===== src/rtl/cpu_pkg.sv =====
// cpu_pkg: shared definitions for the register-operation sequencer.
//   - opcode constants OP_MOV..OP_NOT (3-bit)
//   - register index constants AL, BL, CL, DL (2-bit)
//   - sequencer FSM state encoding
//   - helper that widens a 2-bit register index to the 8-bit select bus
package cpu_pkg;

  localparam logic [2:0] OP_MOV = 3'd0;
  localparam logic [2:0] OP_ADD = 3'd1;
  localparam logic [2:0] OP_SUB = 3'd2;
  localparam logic [2:0] OP_AND = 3'd3;
  localparam logic [2:0] OP_OR  = 3'd4;
  localparam logic [2:0] OP_XOR = 3'd5;
  localparam logic [2:0] OP_CMP = 3'd6;
  localparam logic [2:0] OP_NOT = 3'd7;

  localparam logic [1:0] AL = 2'd0;
  localparam logic [1:0] BL = 2'd1;
  localparam logic [1:0] CL = 2'd2;
  localparam logic [1:0] DL = 2'd3;

  typedef enum logic [2:0] {
    ST_IDLE = 3'd0,
    ST_RD_A = 3'd1,
    ST_RD_B = 3'd2,
    ST_EXEC = 3'd3,
    ST_WB   = 3'd4
  } state_t;

  // The register file select buses are 8 bits wide; only 4 entries exist.
  function automatic logic [7:0] idx_to_select(input logic [1:0] idx);
    return {6'b000000, idx};
  endfunction

endpackage


===== src/rtl/reg_op_alu.sv =====
// reg_op_alu: combinational 8-bit ALU for the register-operation sequencer.
// Ports:
//   op     in  3  opcode (cpu_pkg OP_*)
//   a      in  8  first operand (destination register value)
//   b      in  8  second operand (source register or immediate)
//   result out 8  operation result, modulo 256 (MOV passes b through)
//   z      out 1  result == 0
//   c      out 1  carry for ADD, borrow for SUB/CMP, 0 otherwise
module reg_op_alu
  import cpu_pkg::*;
(
  input  logic [2:0] op,
  input  logic [7:0] a,
  input  logic [7:0] b,
  output logic [7:0] result,
  output logic       z,
  output logic       c
);

  logic [8:0] sum;
  logic [8:0] diff;

  // Bit 8 of the 9-bit difference is set exactly when a < b (unsigned borrow).
  assign sum  = {1'b0, a} + {1'b0, b};
  assign diff = {1'b0, a} - {1'b0, b};

  always_comb begin
    result = b;
    c      = 1'b0;
    case (op)
      OP_MOV: result = b;
      OP_ADD: {c, result} = sum;
      OP_SUB: {c, result} = diff;
      OP_CMP: {c, result} = diff;
      OP_AND: result = a & b;
      OP_OR:  result = a | b;
      OP_XOR: result = a ^ b;
      OP_NOT: result = ~a;
      default: result = b;
    endcase
  end

  assign z = (result == 8'h00);

endmodule


===== src/rtl/reg_op_seq.sv =====
// reg_op_seq: multi-cycle sequencer executing one two-operand instruction
// against a 4-entry 8-bit register file with one combinational read port and
// one clocked write port. Operands are read one per cycle, the ALU result and
// flags are registered in EXEC, and the result is written back in WB.
// Ports:
//   clk           in  1  clock, rising edge
//   reset         in  1  asynchronous, active-high
//   start         in  1  execute request, sampled only while idle
//   op            in  3  opcode (MOV ADD SUB AND OR XOR CMP NOT)
//   dst           in  2  destination / first operand register index
//   src           in  2  second operand register index
//   imm           in  8  immediate second operand
//   use_imm       in  1  second operand is imm, source read skipped
//   reg_r_line    in  8  register file read data (same cycle as reg_r)
//   reg_r         out 1  register file read enable
//   reg_r_select  out 8  read index, bits [7:2] zero
//   reg_w         out 1  register file write enable
//   reg_w_select  out 8  write index, bits [7:2] zero
//   reg_w_line    out 8  write data
//   busy          out 1  high whenever not idle
//   done          out 1  one-cycle pulse in the final cycle of an instruction
//   flag_z        out 1  registered zero flag
//   flag_c        out 1  registered carry/borrow flag
module reg_op_seq
  import cpu_pkg::*;
(
  input  logic       clk,
  input  logic       reset,
  input  logic       start,
  input  logic [2:0] op,
  input  logic [1:0] dst,
  input  logic [1:0] src,
  input  logic [7:0] imm,
  input  logic       use_imm,
  input  logic [7:0] reg_r_line,
  output logic       reg_r,
  output logic [7:0] reg_r_select,
  output logic       reg_w,
  output logic [7:0] reg_w_select,
  output logic [7:0] reg_w_line,
  output logic       busy,
  output logic       done,
  output logic       flag_z,
  output logic       flag_c
);

  state_t     state;
  state_t     state_next;

  logic [2:0] op_q;
  logic [1:0] dst_q;
  logic [1:0] src_q;
  logic       use_imm_q;
  logic [7:0] a_q;
  logic [7:0] b_q;
  logic [7:0] result_q;

  logic [7:0] alu_result;
  logic       alu_z;
  logic       alu_c;

  reg_op_alu u_alu (
    .op     (op_q),
    .a      (a_q),
    .b      (b_q),
    .result (alu_result),
    .z      (alu_z),
    .c      (alu_c)
  );

  always_ff @(posedge clk or posedge reset) begin
    if (reset) state <= ST_IDLE;
    else       state <= state_next;
  end

  always_comb begin
    state_next   = state;
    reg_r        = 1'b0;
    reg_r_select = 8'h00;
    reg_w        = 1'b0;
    reg_w_select = 8'h00;
    reg_w_line   = 8'h00;
    done         = 1'b0;
    busy         = (state != ST_IDLE);
    case (state)
      ST_IDLE: begin
        if (start) begin
          // MOV never needs the destination's old value.
          if (op != OP_MOV)  state_next = ST_RD_A;
          else if (use_imm)  state_next = ST_EXEC;
          else               state_next = ST_RD_B;
        end
      end
      ST_RD_A: begin
        reg_r        = 1'b1;
        reg_r_select = idx_to_select(dst_q);
        if (use_imm_q || op_q == OP_NOT) state_next = ST_EXEC;
        else                             state_next = ST_RD_B;
      end
      ST_RD_B: begin
        reg_r        = 1'b1;
        reg_r_select = idx_to_select(src_q);
        state_next   = ST_EXEC;
      end
      ST_EXEC: begin
        // CMP only updates flags, so it finishes here without a write.
        if (op_q == OP_CMP) begin
          done       = 1'b1;
          state_next = ST_IDLE;
        end else begin
          state_next = ST_WB;
        end
      end
      ST_WB: begin
        reg_w        = 1'b1;
        reg_w_select = idx_to_select(dst_q);
        reg_w_line   = result_q;
        done         = 1'b1;
        state_next   = ST_IDLE;
      end
      default: state_next = ST_IDLE;
    endcase
  end

  always_ff @(posedge clk or posedge reset) begin
    if (reset) begin
      op_q      <= OP_MOV;
      dst_q     <= AL;
      src_q     <= AL;
      use_imm_q <= 1'b0;
      a_q       <= 8'h00;
      b_q       <= 8'h00;
      result_q  <= 8'h00;
      flag_z    <= 1'b0;
      flag_c    <= 1'b0;
    end else begin
      case (state)
        ST_IDLE: begin
          if (start) begin
            op_q      <= op;
            dst_q     <= dst;
            src_q     <= src;
            use_imm_q <= use_imm;
            // Preload the immediate; a source read in RD_B overwrites it.
            b_q       <= imm;
          end
        end
        ST_RD_A: a_q <= reg_r_line;
        ST_RD_B: b_q <= reg_r_line;
        ST_EXEC: begin
          result_q <= alu_result;
          if (op_q != OP_MOV) begin
            flag_z <= alu_z;
            flag_c <= alu_c;
          end
        end
        default: ;
      endcase
    end
  end

endmodule


===== config.mk =====
export PLATFORM = asap7
export DESIGN_NAME = reg_op_seq
export DESIGN_NICKNAME = d
export VERILOG_FILES = /design/src/rtl/cpu_pkg.sv /design/src/rtl/reg_op_alu.sv /design/src/rtl/reg_op_seq.sv
export SDC_FILE = /design/constraint.sdc
export NUM_CORES = 1
export LEC_CHECK = 0
export BUFFER_PORTS_ARGS = -buffer_cell BUFx3_ASAP7_75t_R
export CORE_MARGIN = 3
export CORE_UTILIZATION = 58
export CORNER = TC
export CTS_CLUSTER_SIZE = 16
export DETAILED_ROUTE_END_ITERATION = 7
export PLACE_DENSITY = 0.89
export SETUP_SLACK_MARGIN = 40.0
export SKIP_LAST_GASP = 1
export SLEW_MARGIN = 20
export SYNTH_ARGS = -nofsm -noshare
export SYNTH_HDL_FRONTEND = slang
export SYNTH_SLANG_ARGS = --single-unit
export TNS_END_PERCENT = 5

===== constraint.sdc =====
# times in ps, capacitances in fF
create_clock -name clk -period 650 [get_ports clk]
set_input_delay 130 -clock clk [delete_from_list [all_inputs] [get_ports clk]]
set_output_delay 130 -clock clk [all_outputs]
set_load 5 [all_outputs]

==> summary.md, run 1 <==
| Metric | Value |
|---|---|
| Clock slew at reported path FFs | 39 ps |
| Largest net degree at the start of global routing | 38 |
| Post-Place Cell Area | 49.6 um2 |
| Slowest cell on crit path | DFFASRHQNx1 |
| CP top delay family | adder cells |
| Kind of critical path | reg -> reg |
| CTS root buffer | BUFx2 |
| Starting Density | 61.6% |
| Resize count post-CTS | 0 |
| Share of cells above drive strength 1 | 41.0% |
| Number of max-cap violations | 0 |
| H-tree levels | 2 |
| Hold Path Depth | 1 |
| Drt via density | 7.06 |
| Worst slack, placed | 149 ps |
| Ys Warns | 1 |
| FF-to-FF Start | b_q[0]$_DFFE_PP0P_ |
| Setup TNS | 0 ps |
| Remaining DRCs | 0 |
| Unrepaired setup endpoints after global routing | false |
| Slew headroom | 39.2% |
| Adder-cell area share of the yosys netlist | 4.72% |
| Hold endpoint | flag_c$_DFFE_PP0P_ |
| Die span in x | 14.8 um |
| # IOs | 57 |
| CTS Sinks | 37 |
| CP bufs+invs | 1 |
| Compound-Gate Fraction of Synth Area | 28.3% |
| Most frequent CP cell | MAJx2 |
| Core area | 73.2 um2 |
| Row count | 31 |
| Clock buffer depth | 2 |
| Cell area power density | 14200 nW/um2 |
| Worst setup margin | 139 ps |
| Max Clk Rate | 1.96 GHz |
| Final WL | 959 um |
| Postcts setup bufs | 0 |
| PnR Total Power | 0.713 mW |
| Synth async-reset ratio | 100% |
| Simple logic cell fraction of the synthesized area | 19.6% |
| Synth Register Bits | 37 |
| Mapped Area | 45.1 um2 |
| Critical Path Sink Type | flop |
| Die height | 14.8 um |
| Syn avg cell area | 0.127 um2 |
| Final Hold Vio Count | 0 |
| Detailed Route Iter0 Violations | 116 |
| Worst Max-Slew Pin Slew | 195 ps |
| Syn-to-layout area delta | 11.3% |
| Slew Viols, Final | 0 |
| N_diodes | 0 |
| Mean routed wirelength per cell | 2.00 um |
| Commonest non-fill, non-tap cells in the layout | 45 x BUFx3, 43 x OA21x2, 37 x INVx1, 37 x DFFASRHQNx1, 37 x TIEHIx1 |
| HP Start | flag_c$_DFFE_PP0P_ |
| VDD IR max | 0.00312 V |
| Crit-path max cell delay | 85 ps |
| Main synth FF type | DFFASRHQNx1 |
| Routed vias | 3381 |
| Critical path peak fanout | 6 |
| First-pass GRT wire length | 1480 um |
| Cell count after synthesis | 354 |
| Total clock buffers created by CTS | 5 |
| Cell area after layout | 50.2 um2 |
| First-pass DRT Iterations | 4 |
| Worst skew pair latency | 54 ps |
| Critical-path cell list | INVx1 -> AND2x2 -> FAx1 -> MAJx2 -> MAJx2 -> MAJx2 -> MAJx2 -> FAx1 -> XOR2x2 -> OR3x1 -> AO32x1 -> OA21x2 -> OA211x2 -> AO32x2 |
| CP startpoint | b_q[0]$_DFFE_PP0P_ |
| Critical R2R Capture | flag_z$_DFFE_PP0P_ |
| Startpoint Class | flop |
| XOR/XNOR Fraction of Synth Area | 4.72% |
| Register area share after synthesis | 31.1% |
| Post-CTS Hold Buffers | 0 |
| PortBufs | 44 |
| Minimum clock period | 511 ps |
| Most common cell after layout, fill and taps aside | BUFx3 |
| DIE AREA | 220 um2 |
| Synth cell types | 40 |
| FF-to-FF path depth | 14 |
| CTS tree | built |
| Total gr overflow | 0 |
| Vias in the first global route | 2900 |
| Hpwl dp | 750 um |
| Critical path arrival | 563 ps |
| CP required | 702 ps |
| Status | complete, no violations |
| LEAKAGE | 35.1 nW |
| Min-delay worst type | reg -> reg |
| Hold_ws | 55.5 ps |
| Combinational family with the most area after synthesis | compound AO/OA/AOI/OAI gates |
| Total Routing Usage GR | 5.05% |
| Final Net Count | 447 |
| Final setup vio count | 0 |
| Worst reg2reg setup slack | 139 ps |
| Final GP Congestion | 0.570 |
| Worst Skew | 5.85 ps |
| Number of nets with antenna violations after routing | 0 |
| Final period utilization | 78.7% |
-- registers in the layout, indices dropped and copies added (netlist names), 2 cells and up --
name and cells:
a_q 8, b_q 8, result_q 8, op_q 3, state 3, dst_q 2, src_q 2
-- synthesized netlist by cell type, types with 3 or more instances --
cell / count / area [um2]
OA21x2: 43 / 4.39
DFFASRHQNx1: 37 / 14.0
INVx1: 37 / 1.62
NAND2x1: 35 / 3.06
BUFx2: 26 / 1.90
OA211x2: 19 / 2.22
NOR2x1: 16 / 1.40
AND2x2: 14 / 1.22
AOI21x1: 13 / 1.52
AND3x1: 12 / 1.05
OR3x1: 12 / 1.05
MAJx2: 10 / 1.31
AO21x1: 9 / 0.787
XOR2x2: 7 / 1.12
BUFx6f: 6 / 0.875
OA22x2: 5 / 0.729
OR2x2: 5 / 0.437
FAx1: 4 / 0.816
INVx2: 4 / 0.233
AND4x1: 3 / 0.306
AO32x1: 3 / 0.350
BUFx4f: 3 / 0.350
OA222x2: 3 / 0.525
OAI21x1: 3 / 0.350
OAI22x1: 3 / 0.437
XNOR2x2: 3 / 0.481
-- where the power goes --
part           total, mW  switching [mW]  internal (mW)
Combinational      0.486           0.227          0.259
Clock             0.0351          0.0241         0.0110
Sequential         0.192          0.0720          0.120
Total              0.713           0.323          0.390
-- per-stage QoR --
step / util [%] / instances
floorplan: - / 401
global placement: 67.8 / 471
detailed placement: 67.8 / 471
CTS: 68.6 / 479
global route: 68.6 / 479
finish: 68.6 / 479
-- cell families (layout without fill, tap and decap cells) --
logic type | count (synthesis) | in the layout
compound gates | 110 | 110
simple gates | 100 | 100
buf+inv | 78 | 94
flops | 37 | 37
fa+ha+maj | 14 | 14
xor+xnor | 13 | 13
other cells | 2 | 49
-- how the worst max path moves through the flow --
stage / end / slack [ps] / depth (start not counted)
final: flag_z$_DFFE_PP0P_ / 139 / 14
after global routing: flag_z$_DFFE_PP0P_ / 130 / 14
after CTS: flag_z$_DFFE_PP0P_ / 144 / 14
after detailed placement: flag_z$_DFFE_PP0P_ / 149 / 14
after global placement: flag_z$_DFFE_PP0P_ / 152 / 14
after floorplan: flag_z$_DFFE_PP0P_ / 166 / 14
-- worst register-to-register path: cells and delay by family, from the launching register on --
family | cells | stage delay [ps]
buf+inv | 1 | 25
xor+xnor | 1 | 37
simple gates | 2 | 56
compound gates | 4 | 122
flops | 1 | 85
fa+ha+maj | 6 | 184
-- per-layer routing --
layer	part of all wire (%)	track usage [%]	wire [um]	up-vias
M1	-	-	-	1257
M2	33	10.5	318	1819
M3	46	9.41	441	265
M4	16	3.34	155	40
M5	4.5	1.51	43	0
M6	0	0	0	0
M7	0	0	0	-
-- final cells by class --
cell class / instances / area, um2
multi-input cells: 237 / 25.9
fillers: 401 / 23.0
flip-flops and latches: 37 / 14.0
repair buffers: 45 / 3.94
tie cells: 49 / 2.14
inverters: 41 / 1.85
well taps: 62 / 1.81
clock buffers: 6 / 0.437
clock inverters: 2 / 0.175
Note: power is estimated with default switching activity, not from simulation.
==> run 2, diff against run 1 <==
--- a/config.mk
+++ b/config.mk
@@ -7,11 +7,11 @@
 export LEC_CHECK = 0
 export BUFFER_PORTS_ARGS = -buffer_cell BUFx3_ASAP7_75t_R
 export CORE_MARGIN = 3
-export CORE_UTILIZATION = 58
+export CORE_UTILIZATION = 52
 export CORNER = TC
 export CTS_CLUSTER_SIZE = 16
 export DETAILED_ROUTE_END_ITERATION = 7
-export PLACE_DENSITY = 0.89
+export PLACE_DENSITY = 0.84
 export SETUP_SLACK_MARGIN = 40.0
 export SKIP_LAST_GASP = 1
 export SLEW_MARGIN = 20
==> constraint.sdc (replaced) <==
# times in ps, capacitances in fF
create_clock -name clk -period 430 [get_ports clk]
set_input_delay 86 -clock clk [delete_from_list [all_inputs] [get_ports clk]]
set_output_delay 86 -clock clk [all_outputs]
set_load 5 [all_outputs]
==> summary.md, run 2 (same netlist as run 1, synthesis figures left out) <==
| Metric | Value |
|---|---|
| Status | finished with violations |
| Failing checks | setup timing |
| Detailed Route Iter0 Violations | 133 (+15%) |
| Total clock buffers created by CTS | 5 (unchanged) |
| Syn-to-layout area delta | 16.1% |
| Die span in x | 15.3 um (+3.3%) |
| Share of cells above drive strength 1 | 44.1% (+3.1 points) |
| Worst Skew | 6.12 ps (+0.274 ps) |
| Hpwl dp | 803 um (+7.1%) |
| Cell area after layout | 52.4 um2 (+4.2%) |
| Worst skew pair latency | 55 ps (about the same) |
| GR Layer Usage M3 | 9.62% (+0.22 points) |
| Setup TNS | -71.6 ps (-71.6 ps) |
| Worst slack, placed | -34.6 ps (-183 ps) |
| VDD IR max | 0.00494 V (+58%) |
| First-pass GRT wire length | 1540 um (+4.3%) |
| Critical Path Sink Type | flop |
| N_diodes | 0 (unchanged) |
| PortBufs | 44 (unchanged) |
| Regs by FF count | a_q (8), b_q (8), result_q (8) |
| Critical path peak fanout | 2 (-4) |
| Mean routed wirelength per cell | 1.98 um (-1.3%) |
| Number of max-cap violations | 0 (unchanged) |
| Final Net Count | 470 (+5.1%) |
| Final WL | 1000 um (+4.3%) |
| Worst Max-Slew Pin Slew | 146 ps (-48.1 ps) |
| Startpoint Class | flop |
| Min-delay worst type | in -> reg |
| Total Routing Usage GR | 5.08% (+0.025 points) |
| Number of nets with antenna violations after routing | 0 (unchanged) |
| Minimum clock period | 467 ps (-44.7 ps) |
| FF-to-FF Start | b_q[0]$_DFFE_PP0P_ |
| Post-CTS Hold Buffers | 0 (unchanged) |
| H-tree levels | 2 (unchanged) |
| Critical R2R Capture | flag_z$_DFFE_PP0P_ |
| Die height | 15.3 um (+3.3%) |
| Kind of critical path | reg -> reg |
| Core area | 82.8 um2 (+13%) |
| Post-Place Cell Area | 51.5 um2 (+3.8%) |
| First-pass DRT Iterations | 4 (unchanged) |
| CP startpoint | b_q[0]$_DFFE_PP0P_ |
| End point of the critical path | flag_z$_DFFE_PP0P_ |
| Vias in the first global route | 3015 (+4.0%) |
| Global Route M2 Usage | 10.6% (+0.11 points) |
| Final setup vio count | 2 (+2) |
| Most common cell after layout, fill and taps aside | BUFx3 |
| Row count | 33 (+6.5%) |
| # IOs | 57 (unchanged) |
| PnR Total Power | 1.13 mW (+59%) |
| Final cell count without fillers | 506 (+5.6%) |
| Final GP Congestion | 0.565 (-0.76%) |
| LEAKAGE | 37.6 nW (+6.9%) |
| Commonest non-fill, non-tap cells in the layout | 68 x BUFx3, 43 x OA21x2, 37 x INVx1, 37 x DFFASRHQNx1, 37 x TIEHIx1 |
| FF-to-FF path depth | 14 (unchanged) |
| Resize count post-CTS | 0 (unchanged) |
| Clock buffer depth | 2 (unchanged) |
| GR M4 Demand/Resource | 3.27% (-0.063 points) |
| Slew Viols, Final | 0 (unchanged) |
| CP required | 482 ps (-219 ps) |
| Final Hold Vio Count | 0 (unchanged) |
| Unrepaired setup endpoints after global routing | true |
| Grt peak-use layer | M2 |
| Placed Cells | 495 (+5.1%) |
| Final period utilization | 109% (+30 points) |
| Worst reg2reg setup slack | -37 ps (-175 ps) |
| Starting Density | 54.5% (-7.1 points) |
| Worst setup margin | -36.8 ps (-175 ps) |
| CTS tree | built |
| Clock slew at reported path FFs | 39 ps (about the same) |
| DIE AREA | 235 um2 (+6.8%) |
| Critical path arrival | 519 ps (-44 ps) |
| Max Clk Rate | 2.14 GHz (+9.6%) |
| Cell area power density | 21600 nW/um2 (+52%) |
| Remaining DRCs | 0 (unchanged) |
| Total gr overflow | 0 (unchanged) |
| CTS root buffer | BUFx2 |
| Slew headroom | 54.2% (+15 points) |
| CTS Sinks | 37 (unchanged) |
| Largest net degree at the start of global routing | 38 (unchanged) |
| Drt via density | 6.88 (-2.5%) |
| Routed vias | 3482 (+3.0%) |
run 2: cell types whose count changed in the layout (fill, tap and decap cells not counted), sizes merged:
cell  delta
BUF     +23
run 2: timing repair:
action | CTS | global route
pin swaps | 2 | 1
setup buffers | 1 | 2
endpoints found under the setup margin | 4 | 8
run 2: worst min path at each step:
stage | start | endpoint | cells after the start | slack (ps)
2_1_floorplan | flag_c$_DFFE_PP0P_ | flag_c$_DFFE_PP0P_ | 1 | 56
3_3_place_gp | flag_c$_DFFE_PP0P_ | flag_c$_DFFE_PP0P_ | 1 | 58
3_5_place_dp | flag_c$_DFFE_PP0P_ | flag_c$_DFFE_PP0P_ | 1 | 59
4_1_cts | src[1] | src_q[1]$_DFFE_PP0P_ | 2 | 44
5_1_grt | dst[0] | dst_q[0]$_DFFE_PP0P_ | 2 | 40
6_report | src[1] | src_q[1]$_DFFE_PP0P_ | 2 | 44
run 2: final cells by class:
type | count | area, um2
inverters | 41 | 1.85
well taps | 66 | 1.92
fillers | 426 | 30.4
tie cells | 49 | 2.14
flip-flops and latches | 37 | 14.0
clock buffers | 6 | 0.437
clock inverters | 2 | 0.175
multi-input cells | 237 | 25.9
repair buffers | 68 | 5.95
run 2: metal layers:
layer  routed length, um  vias up
M1                     -     1304
M2                   323     1875
M3                   466      271
M4                   173       32
M5                    37        0
M6                     0        0
M7                     0        -
run 2: metrics by stage:
stage | hold WS [ps] | util, %
global route | 40.3 | 63.3
finish | 43.6 | 63.3
floorplan | 56.0 | -
detailed placement | 58.8 | 62.2
CTS | 43.7 | 63.1
global placement | 58.0 | 62.2
run 2: critical path, stage by stage, from the launching register on:
cell	delay (ps)
DFFASRHQNx1	68
INVx1	17
AND2x2	24
FAx1	21
MAJx2	33
MAJx2	29
MAJx2	30
MAJx2	28
FAx1	30
XOR2x2	35
OR3x1	28
AO32x1	31
OA21x2	18
OA211x2	35
AO32x2	34
run 2: where the power goes:
group,leakage [nW],internal (mW),total [mW],switching (mW)
clock network,0.614,0.0166,0.0532,0.0366
logic,30.2,0.433,0.845,0.412
registers,6.79,0.181,0.234,0.0530
total,37.6,0.631,1.13,0.502
